The PDK used here is IHP SG13G2 with a modified .lib file: the timing, capacitance and power values were changed, while the .lef, .gds and wire RC files are unchanged. All results below are for the modified .lib, and differ from what the original PDK gives.

`config.mk`:
```
export PLATFORM = ihp-sg13g2
export DESIGN_NAME = spi_omega_tx
export DESIGN_NICKNAME = d
export VERILOG_FILES = /design/src/rtl/spi_omega_pkg.sv /design/src/rtl/spi_half_period_tick.sv /design/src/rtl/spi_omega_tx.sv
export SDC_FILE = /design/constraint.sdc
export NUM_CORES = 1
export LEC_CHECK = 0
export BUFFER_PORTS_ARGS = -buffer_cell sg13g2_buf_2
export CORE_MARGIN = 25
export CORE_UTILIZATION = 60
export CTS_BUF_LIST = sg13g2_buf_8
export DETAILED_ROUTE_END_ITERATION = 10
export GPL_ROUTABILITY_DRIVEN = 0
export LIB_FILES = /design/modified/sg13g2_stdcell_typ_1p20V_25C.lib
export PLACE_DENSITY = 0.86
export SETUP_SLACK_MARGIN = 0.5
export SYNTH_ARGS = -nofsm -noshare
export SYNTH_HDL_FRONTEND = slang
export SYNTH_SLANG_ARGS = --single-unit
```
`constraint.sdc`:
```
create_clock -name CLK67MHZ -period 2.3 [get_ports CLK67MHZ]
set_input_delay 0.115 -clock CLK67MHZ [delete_from_list [all_inputs] [get_ports CLK67MHZ]]
set_output_delay 0.115 -clock CLK67MHZ [all_outputs]
set_load 0.005 [all_outputs]
```
`src/rtl/spi_omega_pkg.sv`:
```
// Shared types and default constants for the omega-word SPI transmitter.
package spi_omega_pkg;

  localparam int unsigned OMEGA_WIDTH    = 40;
  localparam int unsigned SPI_CLK_DIV    = 4;
  localparam int unsigned SPI_GAP_CYCLES = 8;

  typedef enum logic [2:0] {
    ST_IDLE  = 3'd0,
    ST_SETUP = 3'd1,
    ST_SHIFT = 3'd2,
    ST_HOLD  = 3'd3,
    ST_GAP   = 3'd4
  } state_e;

endpackage

```
`src/rtl/spi_half_period_tick.sv`:
```
// Free-running CLK_DIV divider with enable/clear; tick_c marks the last cycle of each half-period.
module spi_half_period_tick #(
  parameter int unsigned CLK_DIV = 4
) (
  input  logic clk_i,
  input  logic rst_ni,
  input  logic en_i,
  input  logic clr_i,
  output logic tick_c
);

  localparam int unsigned   CW   = (CLK_DIV > 1) ? $clog2(CLK_DIV) : 1;
  localparam logic [CW-1:0] LAST = CW'(CLK_DIV - 1);

  logic [CW-1:0] cnt_q;

  assign tick_c = en_i && (cnt_q == LAST);

  always_ff @(posedge clk_i or negedge rst_ni) begin
    if (!rst_ni) begin
      cnt_q <= '0;
    end else if (clr_i) begin
      cnt_q <= '0;
    end else if (en_i) begin
      cnt_q <= (cnt_q == LAST) ? '0 : cnt_q + CW'(1);
    end
  end

endmodule

```
`src/rtl/spi_omega_tx.sv`:
```
// Mode-0 MSB-first SPI master for the 40-bit omega word.
// Define SPI_OMEGA_TX_PARITY_EN to append an even-parity bit after bit 0.
module spi_omega_tx
  import spi_omega_pkg::*;
#(
  parameter int unsigned WIDTH      = OMEGA_WIDTH,
  parameter int unsigned CLK_DIV    = SPI_CLK_DIV,
  parameter int unsigned GAP_CYCLES = SPI_GAP_CYCLES
) (
  input  logic             CLK67MHZ,
  input  logic             resetPort,
  input  logic [WIDTH-1:0] load_data,
  input  logic             load_valid,
  output logic             load_ready,
  input  logic             abort,
  output logic             sckPort,
  output logic             mosiPort,
  output logic             sselPort,
  output logic             busy,
  output logic             done
);

`ifdef SPI_OMEGA_TX_PARITY_EN
  localparam int unsigned NBITS = WIDTH + 1;
`else
  localparam int unsigned NBITS = WIDTH;
`endif
  localparam int unsigned BW = $clog2(NBITS + 1);
  localparam int unsigned GW = (GAP_CYCLES > 1) ? $clog2(GAP_CYCLES) : 1;

  state_e           state_q, state_d;
  logic [WIDTH-1:0] shift_q, shift_d;
  logic [BW-1:0]    bit_q, bit_d;
  logic [GW-1:0]    gap_q, gap_d;
  logic             sck_q, sck_d;
  logic             ssel_q, ssel_d;
  logic             mosi_q, mosi_d;
  logic             done_q, done_d;
  logic             busy_q, busy_d;
  logic             ready_q, ready_d;
  logic             accept_c, abort_hit_c, cnt_en_c, tick_c, fill_bit_c;

  spi_half_period_tick #(.CLK_DIV(CLK_DIV)) u_tick (
    .clk_i  (CLK67MHZ),
    .rst_ni (resetPort),
    .en_i   (cnt_en_c),
    .clr_i  (abort_hit_c),
    .tick_c (tick_c)
  );

  // Bit shifted into the vacated LSB; after the last data bit it surfaces as the parity bit.
`ifdef SPI_OMEGA_TX_PARITY_EN
  logic parity_q;
  always_ff @(posedge CLK67MHZ or negedge resetPort) begin
    if (!resetPort)    parity_q <= 1'b0;
    else if (accept_c) parity_q <= ^load_data;
  end
  assign fill_bit_c = parity_q;
`else
  assign fill_bit_c = 1'b0;
`endif

  always_ff @(posedge CLK67MHZ or negedge resetPort) begin
    if (!resetPort) begin
      state_q <= ST_IDLE;
      shift_q <= '0;
      bit_q   <= '0;
      gap_q   <= '0;
      sck_q   <= 1'b0;
      ssel_q  <= 1'b1;
      mosi_q  <= 1'b0;
      done_q  <= 1'b0;
      busy_q  <= 1'b0;
      ready_q <= 1'b0;
    end else begin
      state_q <= state_d;
      shift_q <= shift_d;
      bit_q   <= bit_d;
      gap_q   <= gap_d;
      sck_q   <= sck_d;
      ssel_q  <= ssel_d;
      mosi_q  <= mosi_d;
      done_q  <= done_d;
      busy_q  <= busy_d;
      ready_q <= ready_d;
    end
  end

  always_comb begin
    state_d     = state_q;
    shift_d     = shift_q;
    bit_d       = bit_q;
    gap_d       = gap_q;
    sck_d       = sck_q;
    ssel_d      = ssel_q;
    mosi_d      = mosi_q;
    done_d      = 1'b0;
    accept_c    = 1'b0;
    abort_hit_c = 1'b0;
    cnt_en_c    = 1'b0;

    unique case (state_q)
      ST_IDLE: begin
        if (load_valid && ready_q) begin
          accept_c = 1'b1;
          shift_d  = load_data;
          bit_d    = '0;
          sck_d    = 1'b0;
          ssel_d   = 1'b0;
          mosi_d   = load_data[WIDTH-1];
          state_d  = ST_SETUP;
        end
      end
      ST_SETUP, ST_SHIFT, ST_HOLD: begin
        cnt_en_c = 1'b1;
        if (abort) begin
          abort_hit_c = 1'b1;
          sck_d       = 1'b0;
          ssel_d      = 1'b1;
          mosi_d      = 1'b0;
          gap_d       = '0;
          state_d     = ST_GAP;
        end else if (tick_c) begin
          if (state_q == ST_SETUP) begin
            sck_d   = 1'b1;
            state_d = ST_SHIFT;
          end else if (state_q == ST_HOLD) begin
            // HOLD is the final low half-period; deselect on its last edge.
            ssel_d  = 1'b1;
            done_d  = 1'b1;
            gap_d   = '0;
            state_d = ST_GAP;
          end else if (sck_q) begin
            sck_d   = 1'b0;
            bit_d   = bit_q + BW'(1);
            shift_d = {shift_q[WIDTH-2:0], fill_bit_c};
            if (bit_q == BW'(NBITS - 1)) begin
              mosi_d  = 1'b0;
              state_d = ST_HOLD;
            end else begin
              mosi_d = shift_q[WIDTH-2];
            end
          end else begin
            sck_d = 1'b1;
          end
        end
      end
      ST_GAP: begin
        if (gap_q == GW'(GAP_CYCLES - 1)) state_d = ST_IDLE;
        else                               gap_d   = gap_q + GW'(1);
      end
      default: state_d = ST_IDLE;
    endcase

    ready_d = (state_d == ST_IDLE);
    busy_d  = (state_d != ST_IDLE);
  end

  assign sckPort    = sck_q;
  assign sselPort   = ssel_q;
  assign mosiPort   = mosi_q;
  assign done       = done_q;
  assign busy       = busy_q;
  assign load_ready = ready_q;

endmodule

```
`ihp-sg13g2_excerpts/config.mk`:
```
# Some lines of ihp-sg13g2/config.mk
# A value set with ?= is a default, which the design's own settings replace.
export DONT_USE_CELLS += \
sg13g2_lgcp_1 \
sg13g2_sighold \
sg13g2_slgcp_1 \
sg13g2_dfrbp_2
export IO_PLACER_V ?= Metal2
export IO_PLACER_H ?= Metal3
export MIN_ROUTING_LAYER    ?= Metal2
export MAX_ROUTING_LAYER    ?= Metal5
```
`ihp-sg13g2_excerpts/tech.lef`:
```
# Some lines of ihp-sg13g2/lef/sg13g2_tech.lef
LAYER Metal1
  TYPE ROUTING ;
  DIRECTION HORIZONTAL ;
  PITCH 0.42 ;
  WIDTH 0.16 ;
END Metal1
LAYER Metal2
  TYPE ROUTING ;
  DIRECTION VERTICAL ;
  PITCH 0.48 ;
  WIDTH 0.20 ;
END Metal2
LAYER Metal3
  TYPE ROUTING ;
  DIRECTION HORIZONTAL ;
  PITCH 0.42 ;
  WIDTH 0.20 ;
END Metal3
LAYER Metal4
  TYPE ROUTING ;
  DIRECTION VERTICAL ;
  PITCH 0.48 ;
  WIDTH 0.20 ;
END Metal4
LAYER Metal5
  TYPE ROUTING ;
  DIRECTION HORIZONTAL ;
  PITCH 0.42 ;
  WIDTH 0.20 ;
END Metal5
# Some lines of ihp-sg13g2/lef/sg13g2_stdcell.lef
SITE CoreSite
  CLASS CORE ;
  SIZE 0.48 BY 3.78 ;
END CoreSite
```
`ihp-sg13g2_excerpts/setRC.tcl`:
```
# Some lines of ihp-sg13g2/setRC.tcl
# kohm/um and pF/um, for estimates until the routed wires are extracted.
set_layer_rc -layer Metal2 -resistance 2.53519E-03 -capacitance 1.69121E-04
set_layer_rc -layer Metal3 -resistance 1.54329E-03 -capacitance 1.82832E-04
set_layer_rc -layer Metal4 -resistance 6.31424E-04 -capacitance 1.66454E-04
set_layer_rc -layer Metal5 -resistance 6.84051E-04 -capacitance 8.57431E-05
set_wire_rc -signal -resistance 2.07259E-03 -capacitance 1.73072E-04
set_wire_rc -clock -resistance 2.48603E-03 -capacitance 1.44812E-04
```
`ihp-sg13g2_excerpts/modified/cells.lib`:
```
/* Modified .lib (not the original IHP SG13G2 values) */
/* Excerpt of the modified library that the flow read. It holds, for a selection of cell families,
   the type with the most total area after synthesis (run 1). It also covers part of the worst setup
   path after layout (run 1). Delay tables are given for some arcs of that path, cut to the rows and
   columns near its slews and loads. Where several tables fit an arc's edges, the slowest sets its
   delay; tables that set no delay on this path are left out. The other tables are samples, cut to
   their first index points. Everything else is left out. */
/* /design/modified/sg13g2_stdcell_typ_1p20V_25C.lib (modified) */
library (sg13g2_stdcell_typ_1p20V_25C) {
  delay_model : table_lookup;
  capacitive_load_unit (1,pf);
  leakage_power_unit : "1pW";
  time_unit : "1ns";
  voltage_unit : "1V";
  nom_voltage : 1.2;
  power_lut_template (POWER_7x7ds1) {
    variable_1 : input_transition_time;
    variable_2 : total_output_net_capacitance;
  }
  lu_table_template (TIMING_DELAY_7x7ds1) {
    variable_1 : input_net_transition;
    variable_2 : total_output_net_capacitance;
  }
  power_lut_template (passive_POWER_7x1ds1) {
    variable_1 : input_transition_time;
  }
  cell (sg13g2_a21oi_1) {
    area : 9.072;
    cell_leakage_power : 59.528;
    pin (Y) {
      direction : "output";
      function : "!((A1*A2)+B1)";
    }
    pin (A1) {
      direction : "input";
      capacitance : 0.00286322;
    }
    pin (A2) {
      direction : "input";
      capacitance : 0.00289702;
    }
    pin (B1) {
      direction : "input";
      capacitance : 0.00273438;
    }
  }
  cell (sg13g2_a22oi_1) {
    area : 10.8486;
    pin (Y) {
      direction : "output";
      function : "!((A1*A2)+(B1*B2))";
      timing () {
        related_pin : "A2";
        timing_sense : negative_unate;
        timing_type : combinational;
        when : "(A1 * B1)";
        cell_rise (TIMING_DELAY_7x7ds1) {
          index_1 ("0.0186, 0.0966");
          index_2 ("0.039, 0.0648");
          values ( \
            "0.202782, 0.309849", \
            "0.227503, 0.334426" \
          );
        }
      }
    }
    pin (A1) {
      direction : "input";
      capacitance : 0.00294843;
    }
    pin (A2) {
      direction : "input";
      capacitance : 0.00294091;
    }
    pin (B1) {
      direction : "input";
      capacitance : 0.00288598;
    }
    pin (B2) {
      direction : "input";
      capacitance : 0.00286462;
    }
  }
  cell (sg13g2_and2_2) {
    area : 10.8864;
    cell_leakage_power : 98.8504;
    pin (X) {
      direction : "output";
      function : "(A*B)";
      timing () {
        related_pin : "A";
        timing_sense : positive_unate;
        timing_type : combinational;
        cell_rise (TIMING_DELAY_7x7ds1) {
          index_1 ("0.0186, 0.0966");
          index_2 ("0.001, 0.0468, 0.078");
          values ( \
            "0.100138, 0.195087, 0.248778", \
            "0.144499, 0.240474, 0.294164" \
          );
        }
      }
    }
    pin (A) {
      direction : "input";
      capacitance : 0.00264019;
    }
    pin (B) {
      direction : "input";
      capacitance : 0.00265535;
    }
  }
  cell (sg13g2_buf_1) {
    area : 7.2576;
    pin (X) {
      direction : "output";
      function : "A";
      timing () {
        related_pin : "A";
        timing_sense : positive_unate;
        timing_type : combinational;
        cell_rise (TIMING_DELAY_7x7ds1) {
          index_1 ("0.0966, 0.174, 0.3294");
          index_2 ("0.039, 0.0648");
          values ( \
            "0.156229, 0.214399", \
            "0.173618, 0.231886", \
            "0.199411, 0.257416" \
          );
        }
      }
    }
    pin (A) {
      direction : "input";
      capacitance : 0.00181071;
    }
  }
  cell (sg13g2_buf_2) {
    area : 9.072;
    cell_leakage_power : 188.807;
    pin (X) {
      direction : "output";
      function : "A";
    }
    pin (A) {
      direction : "input";
      capacitance : 0.00209541;
    }
  }
  cell (sg13g2_dfrbpq_1) {
    area : 48.9888;
    cell_leakage_power : 352.256;
    pin (Q) {
      direction : "output";
      function : "IQ";
      timing () {
        related_pin : "CLK";
        timing_sense : non_unate;
        timing_type : rising_edge;
        cell_rise (TIMING_DELAY_7x7ds1) {
          index_1 ("0.0186, 0.0966");
          index_2 ("0.001, 0.0234, 0.039, 0.0648");
          values ( \
            "0.156312, 0.221556, 0.264872, 0.336742", \
            "0.193883, 0.259702, 0.303134, 0.374646" \
          );
        }
      }
    }
    pin (CLK) {
      direction : "input";
      capacitance : 0.00246502;
      internal_power () {
        rise_power (passive_POWER_7x1ds1) {
          index_1 ("0.0186, 0.0966, 0.174");
          values ( \
            "0.0164597, 0.0158841, 0.0159235" \
          );
        }
      }
    }
    pin (D) {
      direction : "input";
      capacitance : 0.00126346;
    }
    pin (RESET_B) {
      direction : "input";
      capacitance : 0.00452713;
    }
    ff (IQ,IQN) {
      clear : "RESET_B'";
      clocked_on : "CLK";
      next_state : "D";
    }
  }
  cell (sg13g2_inv_1) {
    area : 5.4432;
    cell_leakage_power : 59.223;
    pin (Y) {
      direction : "output";
      function : "!(A)";
      timing () {
        related_pin : "A";
        timing_sense : negative_unate;
        timing_type : combinational;
        cell_rise (TIMING_DELAY_7x7ds1) {
          index_1 ("0.0186, 0.0966");
          index_2 ("0.001, 0.0234");
          values ( \
            "0.0170687, 0.0704644", \
            "0.0330617, 0.105725" \
          );
        }
      }
    }
    pin (A) {
      direction : "input";
      capacitance : 0.00318287;
    }
  }
  cell (sg13g2_mux2_1) {
    area : 18.144;
    cell_leakage_power : 197.071;
    pin (X) {
      direction : "output";
      function : "(!S*A0)+(S*A1)";
      timing () {
        related_pin : "S";
        timing_sense : negative_unate;
        timing_type : combinational;
        when : "(A0 * !A1)";
        cell_fall (TIMING_DELAY_7x7ds1) {
          index_1 ("0.0186, 0.0966, 0.174");
          index_2 ("0.001, 0.0234");
          values ( \
            "0.151082, 0.223106", \
            "0.187471, 0.259417", \
            "0.21066, 0.282477" \
          );
        }
      }
      internal_power () {
        related_pin : "S";
        rise_power (POWER_7x7ds1) {
          index_1 ("0.0186, 0.0966");
          index_2 ("0.001, 0.0234");
          values ( \
            "0.0114367, 0.0119163", \
            "0.0113216, 0.0117769" \
          );
        }
      }
    }
    pin (A0) {
      direction : "input";
      capacitance : 0.00255811;
    }
    pin (A1) {
      direction : "input";
      capacitance : 0.00265384;
    }
    pin (S) {
      direction : "input";
      capacitance : 0.00464629;
    }
  }
  cell (sg13g2_nand2_1) {
    area : 7.2576;
    cell_leakage_power : 60.9342;
    pin (Y) {
      direction : "output";
      function : "!(A*B)";
      timing () {
        related_pin : "B";
        timing_sense : negative_unate;
        timing_type : combinational;
        cell_fall (TIMING_DELAY_7x7ds1) {
          index_1 ("0.0966, 0.174, 0.3294");
          index_2 ("0.001, 0.0234");
          values ( \
            "0.0722302, 0.199723", \
            "0.0895052, 0.237594", \
            "0.111723, 0.299579" \
          );
        }
      }
    }
    pin (A) {
      direction : "input";
      capacitance : 0.00337654;
    }
    pin (B) {
      direction : "input";
      capacitance : 0.0034844;
    }
  }
  cell (sg13g2_nor2_1) {
    area : 7.2576;
    cell_leakage_power : 38.974;
    pin (Y) {
      direction : "output";
      function : "!(A+B)";
      timing () {
        related_pin : "A";
        timing_sense : negative_unate;
        timing_type : combinational;
        cell_rise (TIMING_DELAY_7x7ds1) {
          index_1 ("0.0186, 0.0966, 0.174");
          index_2 ("0.001, 0.0234");
          values ( \
            "0.0503375, 0.2075", \
            "0.0787327, 0.244848", \
            "0.0941616, 0.277435" \
          );
        }
      }
    }
    pin (A) {
      direction : "input";
      capacitance : 0.00264539;
    }
    pin (B) {
      direction : "input";
      capacitance : 0.00253958;
    }
  }
  cell (sg13g2_o21ai_1) {
    area : 9.072;
    cell_leakage_power : 82.316;
    pin (Y) {
      direction : "output";
      function : "!((A1+A2)*B1)";
      timing () {
        related_pin : "A1";
        timing_sense : negative_unate;
        timing_type : combinational;
        cell_rise (TIMING_DELAY_7x7ds1) {
          index_1 ("0.0186, 0.0966");
          index_2 ("0.001, 0.0234");
          values ( \
            "0.0795414, 0.266116", \
            "0.113464, 0.304678" \
          );
        }
      }
      internal_power () {
        related_pin : "B1";
        rise_power (POWER_7x7ds1) {
          index_1 ("0.0186, 0.0966");
          index_2 ("0.001, 0.0234");
          values ( \
            "0.00246838, 0.00321691", \
            "0.00224484, 0.0028729" \
          );
        }
      }
    }
    pin (A1) {
      direction : "input";
      capacitance : 0.0028321;
    }
    pin (A2) {
      direction : "input";
      capacitance : 0.0028061;
    }
    pin (B1) {
      direction : "input";
      capacitance : 0.00269609;
    }
  }
  cell (sg13g2_or3_1) {
    area : 12.7008;
    cell_leakage_power : 118.265;
    pin (X) {
      direction : "output";
      function : "(A+B+C)";
      timing () {
        related_pin : "B";
        timing_sense : positive_unate;
        timing_type : combinational;
        cell_fall (TIMING_DELAY_7x7ds1) {
          index_1 ("0.0966, 0.174, 0.3294");
          index_2 ("0.001, 0.0234");
          values ( \
            "0.145333, 0.21532", \
            "0.164767, 0.236226", \
            "0.194506, 0.269058" \
          );
        }
      }
    }
    pin (A) {
      direction : "input";
      capacitance : 0.00274988;
    }
    pin (B) {
      direction : "input";
      capacitance : 0.00267929;
    }
    pin (C) {
      direction : "input";
      capacitance : 0.00254726;
    }
  }
  cell (sg13g2_xnor2_1) {
    area : 14.5152;
    cell_leakage_power : 114.913;
    pin (Y) {
      direction : "output";
      function : "!(A^B)";
      timing () {
        related_pin : "A";
        timing_sense : non_unate;
        timing_type : combinational;
        cell_rise (TIMING_DELAY_7x7ds1) {
          index_1 ("0.0186, 0.0966, 0.174");
          index_2 ("0.001, 0.0234");
          values ( \
            "0.0620116, 0.212513", \
            "0.0934091, 0.249185", \
            "0.112914, 0.280858" \
          );
        }
      }
    }
    pin (A) {
      direction : "input";
      capacitance : 0.00612775;
    }
    pin (B) {
      direction : "input";
      capacitance : 0.00554626;
    }
  }
}
```
# results with the modified .lib
## Word-level counts from Yosys, hierarchy flattened

Cells that the tools add are included.

| operators by class | value |
|---|---|
| reduce and logical (&&, ||, !) cells | 14 |
| muxes and demuxes | 60 |
| add/subtract/negate cells | 3 |
| equality and inequality tests | 20 |

Operator list:

| kind | number |
|---|---|
| $mux 39 | 6 |
| $pmux 39 s2 | 1 |
| $mux 3 | 13 |
| $mux 6 | 6 |
| $mux 1 | 25 |
| $ne 3x3->1 const B | 5 |
| $ne 2x2->1 const B | 7 |
| $pmux 6 s2 | 1 |
| $reduce_and 5->1 | 2 |
| $pmux 3 s3 | 1 |
| $reduce_and 7->1 | 1 |
| $add 6x1->6 const B | 1 |
| $eq 3x2->1 const B | 2 |
| $eq 3x3->1 const B | 2 |
| $eq 6x6->1 const B | 1 |
| $logic_not 3->1 | 2 |
| $mux 2 | 3 |
| $pmux 1 s2 | 3 |
| $pmux 3 s2 | 1 |
| $reduce_and 6->1 | 1 |
| $reduce_bool 2->1 | 3 |
| $ne 4x4->1 const B | 1 |
| $reduce_and 4->1 | 1 |
| $add 3x1->3 const B | 1 |
| other kinds (6) | 7 |

| word-level totals | value |
|---|---|
| flip-flop bits (word level) | 59 |
| input port bits | 44 |
| logic and storage cells | 108 |

## Longest topological paths before layout

Gate-level depths: netlist (run 1).

| logic depth | value |
|---|---|
| depth in word-level cells | 9 |
| gate-level depth with buffers | 9 |

## Modules after synthesis

Synthesis (run 1) repeated with hierarchy kept, for this count alone.

| second synthesis, totals | value |
|---|---|
| cell total of the unflattened synthesis | 283 |
| area total of the unflattened synthesis | 5081.1 µm² |

Modules (own cells, without submodules):

| module | area each (µm²) | instances | cells each |
|---|---|---|---|
| spi_omega_tx | 4903.3 | 1 | 274 |
| spi_half_period_tick | 177.8 | 1 | 9 |

## Worst setup path after synthesis (run 1)

Ideal clock, no wire load.

| timing | value |
|---|---|
| path kind | register to register |
| start point | register state_q[0] |
| end point | register shift_q[10] |
| clock period less this slack | 1024 ps |
| library setup time | 123 ps |
| stages on the path, launching flop included | 8 |
| slack | 1276 ps |
| arrival | 901 ps |
| buffers on the path | 3 |
| cell sequence | dfrbpq_1 buf_8 nand2b_2 or3_1 a22oi_1 buf_2 buf_2 mux2_1 |

| on the way | value |
|---|---|
| longest elaborated chain between the ends | 6 |
| elaborated cells on any way between the ends | 16 |

RTL lines:

| element | RTL line | text |
|---|---|---|
| start, declared | spi_omega_tx.sv:31 | `state_e state_q, state_d;` |
| start signal, assigned | spi_omega_tx.sv:76 | `state_q <= state_d;` |
| $eq 3x1->1 (tied with other cells) | spi_omega_tx.sv:102, spi_omega_tx.sv:124 |  |
| $reduce_or 3->1 | spi_omega_tx.sv:102 | `unique case (state_q)` |
| $mux 1 | spi_omega_tx.sv:102 |  |
| $logic_and 1x1->1 | spi_half_period_tick.sv:17 | `assign tick_c = en_i && (cnt_q == LAST);` |
| $ne 2x2->1 (no source line) | n/a |  |
| $reduce_and 7->1 (no source line) | n/a |  |
| end signal, assigned | spi_omega_tx.sv:77 | `shift_q <= shift_d;` |
| end, declared | spi_omega_tx.sv:32 | `logic [WIDTH-1:0] shift_q, shift_d;` |

Parallel ways exist; a longest one is shown, timed or not.
A chain may end at the register's enable or synchronous reset.

## Worst setup path after layout (run 1)

| timing | value |
|---|---|
| start point | register u_tick.cnt_q[0] |
| end point | register shift_q[21] |

| on the way | value |
|---|---|
| longest elaborated chain between the ends | 4 |

RTL lines:

| element | RTL line | text |
|---|---|---|
| start, declared | spi_half_period_tick.sv:15 | `logic [CW-1:0] cnt_q;` |
| start signal, assigned | spi_half_period_tick.sv:25 | `cnt_q <= (cnt_q == LAST) ? '0 : cnt_q + CW'(1);` |
| $eq 2x2->1 | spi_half_period_tick.sv:17 |  |
| $logic_and 1x1->1 | spi_half_period_tick.sv:17 |  |
| $ne 2x2->1 (no source line) | n/a |  |
| $reduce_and 7->1 (no source line) | n/a |  |

No other way between the ends.

## The excerpt's cells in the synthesized netlist (run 1)

Cells by type:

| cell | number | total area (µm²) |
|---|---|---|
| dfrbpq_1 | 59 | 2890.3 |
| mux2_1 | 75 | 1360.8 |
| o21ai_1 | 17 | 154.2 |
| a21oi_1 | 11 | 99.8 |
| buf_2 | 10 | 90.7 |
| nand2_1 | 12 | 87.1 |
| nor2_1 | 9 | 65.3 |
| inv_1 | 11 | 59.9 |
| a22oi_1 | 3 | 32.5 |
| or3_1 | 2 | 25.4 |
| buf_1 | 3 | 21.8 |
| xnor2_1 | 1 | 14.5 |
| and2_2 | 1 | 10.9 |
| types not in the excerpt (19) | 40 | 479.0 |
| total | 254 | 5392.3 |

## Worst setup path after layout (run 1), arc by arc

Extracted parasitics: loads include the wires, and delays are computed at the effective capacitance, not at the whole load.

| start of the path | value |
|---|---|
| path kind | register to register |
| launch clock arrival | 0.1539 ns |

Arc by arc:

| cell | pins | edges | wire delay to the input (ns) | input transition (ns) | load capacitance (pF) | arc delay (ns) |
|---|---|---|---|---|---|---|
| dfrbpq_1 | CLK -> Q | rise -> rise | 0.0000 | 0.0188 | 0.0269 | 0.2310 |
| nand2_1 | B -> Y | rise -> fall | 0.0004 | 0.1148 | 0.0164 | 0.1674 |
| or3_1 | B -> X | fall -> fall | 0.0002 | 0.1344 | 0.0055 | 0.1689 |
| a22oi_1 | A2 -> Y | fall -> rise | 0.0001 | 0.0385 | 0.0471 | 0.2424 |
| buf_1 | A -> X | rise -> rise | 0.0004 | 0.2992 | 0.0395 | 0.1953 |
| buf_1 | A -> X | rise -> rise | 0.0004 | 0.1354 | 0.0481 | 0.1850 |
| mux2_1 | S -> X | rise -> fall | 0.0007 | 0.1627 | 0.0054 | 0.2213 |

| end of the path | value |
|---|---|
| arrival | 1.5675 ns |
| required time | 2.3347 ns |
| slack | 0.7673 ns |

# results with the modified .lib
==> impl_metrics.yaml, run 1 <==
floorplan:
  fp.coreArea_um2: 8535
  dieArea_um2: 20970
  num_rows: 24
  die_x_um: 144.8
  ioPinCount: 50
  chipHeight_um: 144.8
  taps: 0
  start_util: 0.6318
power_and_ir_drop:
  leakage_uw: 0.1677
  fin_total_pwr_uw: 5364
  irDropWorstVdd_mv: 10.09
  power.density_nw_per_um2: 850.0
critical_path:
  arrival_ns: 1.57
  cpMostUsedCell: "buf_1"
  required_ns: 2.33
  slowest_stage: "a22oi_1"
  critical_path.top_delay_family: "buffers and inverters"
  timing.critical_path.from_type: "register"
  cpPeakStageDelay_ns: 0.24
  crit_chain: "nand2_1 > or3_1 > a22oi_1 > buf_1 > buf_1 > mux2_1"
  reg2reg_from: "u_tick.cnt_q[0]"
  path_class: "reg2reg"
  reg2reg_slack_ns: 0.77
  cp_num_buf_inv: 2
  startpoint: "u_tick.cnt_q[0]"
  crit_fanout: 8
  end_kind: "register"
timing:
  setup_violations: 0
  drv_fanout: 1
  rsz0062_at_grt: "false"
  min_period_over_period: 0.6664
  fmax_mhz: 652.4
  hold_viol: 0
  tightest_slew_ns: 0.2992
  fin_crit_ns: 1.533
  maxSlewHeadroom: 0.8807
  slew_viol_final: 0
  setup-tns-final_ns: 0
  skew_ns: 0.002540
clocking:
  cts-root-buf: "buf_8"
  h-tree-depth: 4
  path_clk_slew_ns: 0.02
  ctsHoldBuffers: 0
  cts_tree: "built"
  cts_setup_buffers: 0
  clock-sinks: 59
  numCtsBuffers: 17
  clk_latency_ns: 0.16
  cts_resized: 0
  cts_buffer_depth: 2
final_layout:
  finalCoreUtilization: 0.7394
  drive_gt1_frac: 0.2285
  multi_input_area_um2: 2292
  nets: 378
  seqCellArea_um2: 2890
  synthToLayoutAreaGrowth_pct: 17.03
  fillers: 374
  n_antenna_cell: 0
  final_cell_area_um2: 6310
global_route:
  grt_start_max_net_pins: 17
  grt_pass1_wl_um: 14950
  antenna_found_initial: 0
  grt_usage: 0.06381
  grt_pass1_vias: 2318
  overflow: 0
routing:
  drt_iter0_markers: 145
  wl_metal3_um: 4082
  wl_metal4_um: 228
  drc: 0
  viasPerCell: 6.270
  drt_wl_total_um: 9289
  vias: 2113
  wl_metal2_um: 4978
  final_antenna_net_count: 0
  post_drt_wl_per_cell_um: 27.56
  drtPass1Iterations: 4
synth:
  yosysSeqAreaShare: 0.5360
  synth_top_area_share: 0.5360
  synthFlopType: "dfrbpq_1"
  syn_inst: 254
  synth_seq_cells: 59
  synth_most_common_cell: "mux2_1"
  synth_area_leaders: "dfrbpq_1 54%, mux2_1 25%, o21ai_1 2.9%"
  syn_area_um2: 5392
  postSynthAreaPerCell_um2: 21.23
  yosysUniqueCellTypes: 32
  synth_top_area_cell: "dfrbpq_1"
  syn_nets: 298
  synth.top_cells.by_count: "75 x mux2_1, 59 x dfrbpq_1, 17 x o21ai_1"
  ys_warn_count: 1
outcome:
  violations: "fanout limit"
  outcome: "finished, violations left"
placed_design:
  dp_hpwl_um: 7072
  placed_area_um2: 5882
  port_buffers: 49
worst_hold_path:
  hp-class: "in2async"
flow_run:
  maxCapViolations: 0
metal layers:
layer | global-route usage | share of wire
Metal2 | 0.1602 | 0.54
Metal4 | 0 | 0.025
Metal3 | 0.1015 | 0.44
Metal5 | 0 | 0
cell usage in the layout, fill, tap and decap left out, types with 2 or more instances in the layout:
cell type and count:
buf_1 27, a21oi_1 11, mux2_1 75, nand4_1 2, nand2_1 12, inv_1 16, nand2_2 2, nor3_1 2
o21ai_1 17, nand3_1 6, nor2_1 9, a22oi_1 3, nor4_1 3, nand3b_1 3, nor3_2 2, buf_2 49
nor2_2 3, or3_1 2, a21o_1 3, dfrbpq_1 59, nor2b_1 2, nor4_2 2, buf_8 17, nand2b_1 3
through the flow:
step / worst slack [ns] / std cells / hold WS (ns)
3_3_place_gp: 0.8408 / 315 / 0.2712
5_1_grt: 0.6501 / 337 / 0.1131
2_1_floorplan: 1.276 / 254 / 0.2120
4_1_cts: 0.7623 / 337 / 0.1215
6_report: 0.7673 / 337 / 0.1293
3_5_place_dp: 0.7828 / 315 / 0.2835
kinds of logic after synthesis:
family,count (synthesis),share of synthesized area
compound gates,35,0.06290
xor+xnor,1,0.002692
buf+inv,26,0.03903
flops,59,0.5360
mux,75,0.2524
simple gates,58,0.1070
worst paths after layout:
check | to | depth (start not counted)
setup reg to reg | shift_q[21] | 6
hold / removal | gap_q[2] | 1
max in group asynchronous | shift_q[38] | 5
min in group CLK67MHZ | shift_q[1] | 3
setup / recovery | shift_q[21] | 6
hold reg to reg | sselPort | 2
report_power, final:
group	internal (uW)	switching, uW	total, uW
clock network	820	259	1080
logic	760	383	1140
registers	2990	154	3140
cell type report:
| cell class | instances | area share |
|---|---|---|
| multi-input cells | 169 | 0.3631 |
| inverters | 11 | 0.009488 |
| repair buffers | 76 | 0.1015 |
| clock inverters | 5 | 0.004313 |
| flip-flops and latches | 59 | 0.4580 |
| clock buffers | 17 | 0.06354 |
registers in the layout, indices dropped and copies added, names as in the netlist, 2 cells and up:
register,flops
state_q,3
u_tick.cnt_q,2
bit_q,6
shift_q,39
gap_q,3
Note: power is estimated with default switching activity, not from simulation.
==> run 2, diff against run 1 <==
CORE_UTILIZATION = 58   (was 60)
PLACE_DENSITY = 0.83   (was 0.86)
clock period = 1.5 ns   (was 2.3 ns; I/O delays follow)
# results with the modified .lib
==> run 2 against run 1 <==
The run still ends with fanout limit unresolved. Sequential share of layout area decreased by 5.2 points. Utilization increased by 5.5 points. First-iteration DRC count increased by 63%. Largest power group unchanged.
==> impl_metrics.yaml, run 2 (synthesis results as in run 1) <==
routing:
  post_drt_wl_per_cell_um: 30.18
  viasPerCell: 6.384
  drtPass1Iterations: 4
  wl_metal3_um: 4287
  drt_iter0_markers: 237
  vias: 2477
  final_antenna_net_count: 0
  drc: 0
  wl_metal2_um: 6899
  drt_wl_total_um: 11710
  wl_metal4_um: 522
critical_path:
  endpoint: "bit_q[5]"
  path_class: "reg2reg"
  crit_fanout: 3
  reg2reg_slack_ns: 0.33
  r2r_cells: 11
  r2r_end: "bit_q[5]"
  cpMostUsedCell: "buf_1"
  timing.critical_path.from_type: "register"
  cpPeakStageDelay_ns: 0.18
  crit_chain: "nand2_2 > buf_1 > buf_1 > buf_1 > buf_1 > buf_2 > nor3_2 > buf_2 > a21oi_2 > o21ai_1 > nand2_1"
  slowest_stage: "dfrbpq_2"
  end_kind: "register"
  startpoint: "bit_q[2]"
  reg2reg_from: "bit_q[2]"
  required_ns: 1.53
  arrival_ns: 1.20
final_layout:
  nets: 429
  n_antenna_cell: 0
  final_common_cell: "mux2_1"
  reg_top3: "shift_q x39, bit_q x6"
  largest-register: "shift_q"
  seqCellArea_um2: 2910
  synthToLayoutAreaGrowth_pct: 32.91
  layout_common_cells: "75 x mux2_1, 61 x buf_2, 48 x dfrbpq_1, 48 x buf_1, 22 x buf_8"
  stdcell_count: 388
  drive_gt1_frac: 0.3325
  fillers: 292
  largest_reg_flops: 39
  multi_input_area_um2: 2342
  finalCoreUtilization: 0.7940
global_route:
  antenna_found_initial: 0
  grt_pass1_vias: 2393
  grt_usage: 0.06615
  overflow: 0
  grt_start_max_net_pins: 17
  grt_pass1_wl_um: 15630
timing:
  fmax_mhz: 851.6
  setup_violations: 0
  drv_fanout: 1
  tightest_slew_ns: 0.1669
  hold_viol: 0
  rsz0062_at_grt: "true"
  fin_ws_ns: 0.3257
  maxSlewHeadroom: 0.9335
  slew_viol_final: 0
  min_period_over_period: 0.7829
  fin_crit_ns: 1.174
  setup-tns-final_ns: 0
  skew_ns: 0.002783
outcome:
  violations: "fanout limit"
  outcome: "finished, violations left"
power_and_ir_drop:
  irDropWorstVdd_mv: 19.60
  power.density_nw_per_um2: 1274
  leakage_uw: 0.1777
flow_run:
  maxCapViolations: 0
placed_design:
  pre_cts_slack_ns: 0.2275
  dp_hpwl_um: 7080
  port_buffers: 49
  placedCellCount: 319
floorplan:
  dieArea_um2: 21440
  fp.coreArea_um2: 9027
  num_rows: 25
  die_x_um: 146.4
  taps: 0
  chipHeight_um: 146.4
  start_util: 0.5974
  ioPinCount: 50
clocking:
  ctsHoldBuffers: 0
  cts-root-buf: "buf_8"
  cts_buffer_depth: 2
  h-tree-depth: 4
  clk_latency_ns: 0.16
  cts_tree: "built"
  clock-sinks: 59
  path_clk_slew_ns: 0.02
  numCtsBuffers: 17
worst_hold_path:
  holdPathStages: 2
  hp-class: "in2reg"
==> run 2: cell count changes in the layout (fill, tap and decap cells not counted), moves of 5 or more <==
| cell | delta |
|---|---|
| buf_1 | +21 |
| buf_16 | +7 |
| buf_2 | +12 |
| buf_4 | +6 |
| buf_8 | +5 |
| dfrbpq_1 | -11 |
| dfrbpq_2 | +11 |
==> run 2: what timing repair did <==
| item | in CTS | in global routing |
|---|---|---|
| setup endpoints to repair | 52 | 53 |
| setup buffers | 29 | 18 |
| gates resized for setup | 44 | 33 |
| pin swaps | 17 | 22 |
==> run 2: how the worst min path moves through the flow <==
stage                     startpoint        to  slack [ns]
after floorplan            resetPort  bit_q[0]        0.17
after global placement         abort      done        0.23
after detailed placement       abort      done        0.23
after CTS                      abort      done        0.07
after global routing           abort      done        0.07
final                          abort      done        0.08
==> run 2: critical path, delay by kind of cell, from the launching register on <==
kind / cells / cell delay, ns
AND/OR/NAND/NOR: 3 / 0.30
flip-flops: 1 / 0.18
AO/OA/AOI/OAI: 2 / 0.17
buffers and inverters: 6 / 0.38
==> run 2: layer usage <==
| layer | share of wire | vias to the layer above | GRT usage |
|---|---|---|---|
| Metal5 | 0 | - | 0 |
| Metal4 | 0.045 | 0 | 0 |
| Metal3 | 0.37 | 84 | 0.08951 |
| Metal2 | 0.59 | 1173 | 0.1869 |
| Metal1 | - | 1220 | - |
==> run 2: power breakdown <==
part / switching, uW / internal [uW]
sequential: 256 / 4600
clock: 408 / 1260
combinational: 771 / 1840
total: 1430 / 7700
==> run 2: final cells by class <==
class,instances,area share
clock buffer,17,0.05595
sequential,59,0.4061
timing repair buffer,127,0.1987
inverter,11,0.008608
multi-input combinational,169,0.3268
clock inverter,5,0.003797
==> run 2: per-stage QoR <==
step	hold WS, ns	cell area [um2]	power (uW)
final	0.07557	7167	9133
after global routing	0.07078	7167	9429
after CTS	0.06590	6751	8610
after detailed placement	0.2332	5915	6624
after global placement	0.2292	5915	6549
after floorplan	0.1720	5392	6236
==> run 3, diff against run 2 <==
clock period = 1.2 ns   (was 1.5 ns; I/O delays follow)
# results with the modified .lib
==> run 3 against run 2 <==
The run still ends with fanout limit unresolved. Register-to-register slack worse by 0.25 ns. Cell count is 4.9% higher. Routed wire length is 1.3% higher. Setup slack worse by 0.25 ns. Power is 32% higher. Critical path depth is 5 lower. Global-route usage is 0.52 points higher. Count of clock-buffer cells in the layout stayed put. Fmax is 4.2% higher. Clock skew is 0.00085 ns higher. Via count is 0.44% higher. Critical path type unchanged. Largest cell class unchanged.
==> impl_metrics.yaml, run 3 (synthesis results as in run 1) <==
clocking:
  h-tree-depth: 4
  numCtsBuffers: 17
  ctsHoldBuffers: 0
  cts-root-buf: "buf_8"
  clock-sinks: 59
  clk_latency_ns: 0.16
  cts_tree: "built"
  path_clk_slew_ns: 0.02
  cts_buffer_depth: 2
critical_path:
  required_ns: 1.25
  startpoint: "bit_q[4]"
  path_class: "reg2reg"
  reg2reg_from: "bit_q[4]"
  crit_fanout: 3
  timing.critical_path.from_type: "register"
  end_kind: "register"
  arrival_ns: 1.17
timing:
  drv_fanout: 1
  maxSlewHeadroom: 0.9231
  rsz0062_at_grt: "true"
  fin_ws_ns: 0.07257
  min_period_over_period: 0.9395
  tightest_slew_ns: 0.1929
  skew_ns: 0.003628
  slew_viol_final: 0
  fmax_mhz: 887.0
  hold_viol: 0
  setup_violations: 0
  fin_crit_ns: 1.127
final_layout:
  seqCellArea_um2: 2912
  final_common_cell: "mux2_1"
  reg_top3: "shift_q x39, bit_q x6"
  stdcell_count: 407
  drive_gt1_frac: 0.3710
  multi_input_area_um2: 2368
  largest-register: "shift_q"
  largest_reg_flops: 39
  fillers: 287
  synthToLayoutAreaGrowth_pct: 39.33
  layout_common_cells: "75 x mux2_1, 70 x buf_2, 47 x dfrbpq_1"
  nets: 440
  n_antenna_cell: 0
placed_design:
  port_buffers: 49
  pre_cts_slack_ns: 0.06451
  dp_hpwl_um: 7120
  placedCellCount: 325
floorplan:
  start_util: 0.5974
  num_rows: 25
  dieArea_um2: 21440
  fp.coreArea_um2: 9027
  ioPinCount: 50
  die_x_um: 146.4
  chipHeight_um: 146.4
  taps: 0
power_and_ir_drop:
  internal-power_uw: 10160
  irDropWorstVdd_mv: 15.80
  seqPwrFrac: 0.503
  combPwrFrac: 0.318
  pwr-share-clk: 0.179
  power.density_nw_per_um2: 1607
  leakage_uw: 0.1598
  swShare: 0.1583
  power_switching_uw: 1911
global_route:
  grt_usage: 0.07131
  grt_pass1_wl_um: 16860
  grt_pass1_vias: 2518
  overflow: 0
  grt_start_max_net_pins: 17
  antenna_found_initial: 0
routing:
  post_drt_wl_per_cell_um: 29.13
  drc: 0
  final_antenna_net_count: 0
  wl_metal3_um: 4695
  wl_metal4_um: 549
  vias: 2488
  viasPerCell: 6.113
  drtPass1Iterations: 4
  wl_metal2_um: 6612
  drt_iter0_markers: 188
  drt_wl_total_um: 11860
outcome:
  violations: "fanout limit"
  outcome: "finished, violations left"
worst_hold_path:
  hp-class: "in2async"
flow_run:
  maxCapViolations: 0
-- run 3: cell count changes in the layout (fill, tap and decap cells not counted), sizes merged --
cell,previous run,this run
inv,16,24
buf,144,155
-- run 3: timing repair --
| action | 4_1_cts | 5_1_grt |
|---|---|---|
| endpoints found under the setup margin | 59 | 59 |
| resized for setup | 63 | 31 |
| pin swaps | 14 | 22 |
| setup buffers | 35 | 17 |
-- run 3: critical path, stage by stage (launching register included) --
cell	delay, ns
dfrbpq_2	0.18
nand2b_1	0.13
nor4_2	0.16
nand4_1	0.20
o21ai_1	0.17
buf_2	0.10
or3_1	0.07
-- run 3: final timing paths --
| kind | cells past startpoint | slack [ns] | endpoint |
|---|---|---|---|
| worst max-delay path | 6 | 0.07 | busy |
| worst min-delay path | 1 | 0.08 | shift_q[6] |
| worst max register to register | 6 | 0.07 | busy |
| worst min register to register | 2 | 0.28 | sselPort |
| max in group asynchronous | 3 | 0.71 | shift_q[32] |
| min in group CLK67MHZ | 3 | 0.12 | shift_q[1] |
-- run 3: metrics by stage --
step	setup TNS (ns)	utilization	cell area, um2	power [uW]	hold slack [ns]
after floorplan	0	-	5521	8020	0.1570
after global placement	0	0.6619	5975	8254	0.2420
after detailed placement	0	0.6619	5975	8321	0.2407
after CTS	0	0.7897	7129	11380	0.06994
after global routing	-0.04418	0.8324	7513	12460	0.06535
final	0	0.8324	7513	12080	0.07587
-- run 3: final cells by class --
class	count	share of cell area
sequential	59	0.3876
multi-input combinational	169	0.3151
timing repair buffer	138	0.2260
clock buffer	17	0.05337
clock inverter	13	0.009418
inverter	11	0.008452
-- run 3: metal layers --
layer	vias up	global-route usage	share of wire
Metal5	-	0	0
Metal4	0	0.0002136	0.046
Metal3	102	0.1044	0.40
Metal2	1136	0.1910	0.56
Metal1	1250	-	-
-- run 3: power groups by stage --
stage / clock network, uW / registers [uW] / logic (uW)
finish: 2160 / 6080 / 3840
floorplan: 0 / 5950 / 2070
global route: 2260 / 6150 / 4050
detailed placement: 0 / 6060 / 2260
global placement: 0 / 6050 / 2210
CTS: 2170 / 6040 / 3170
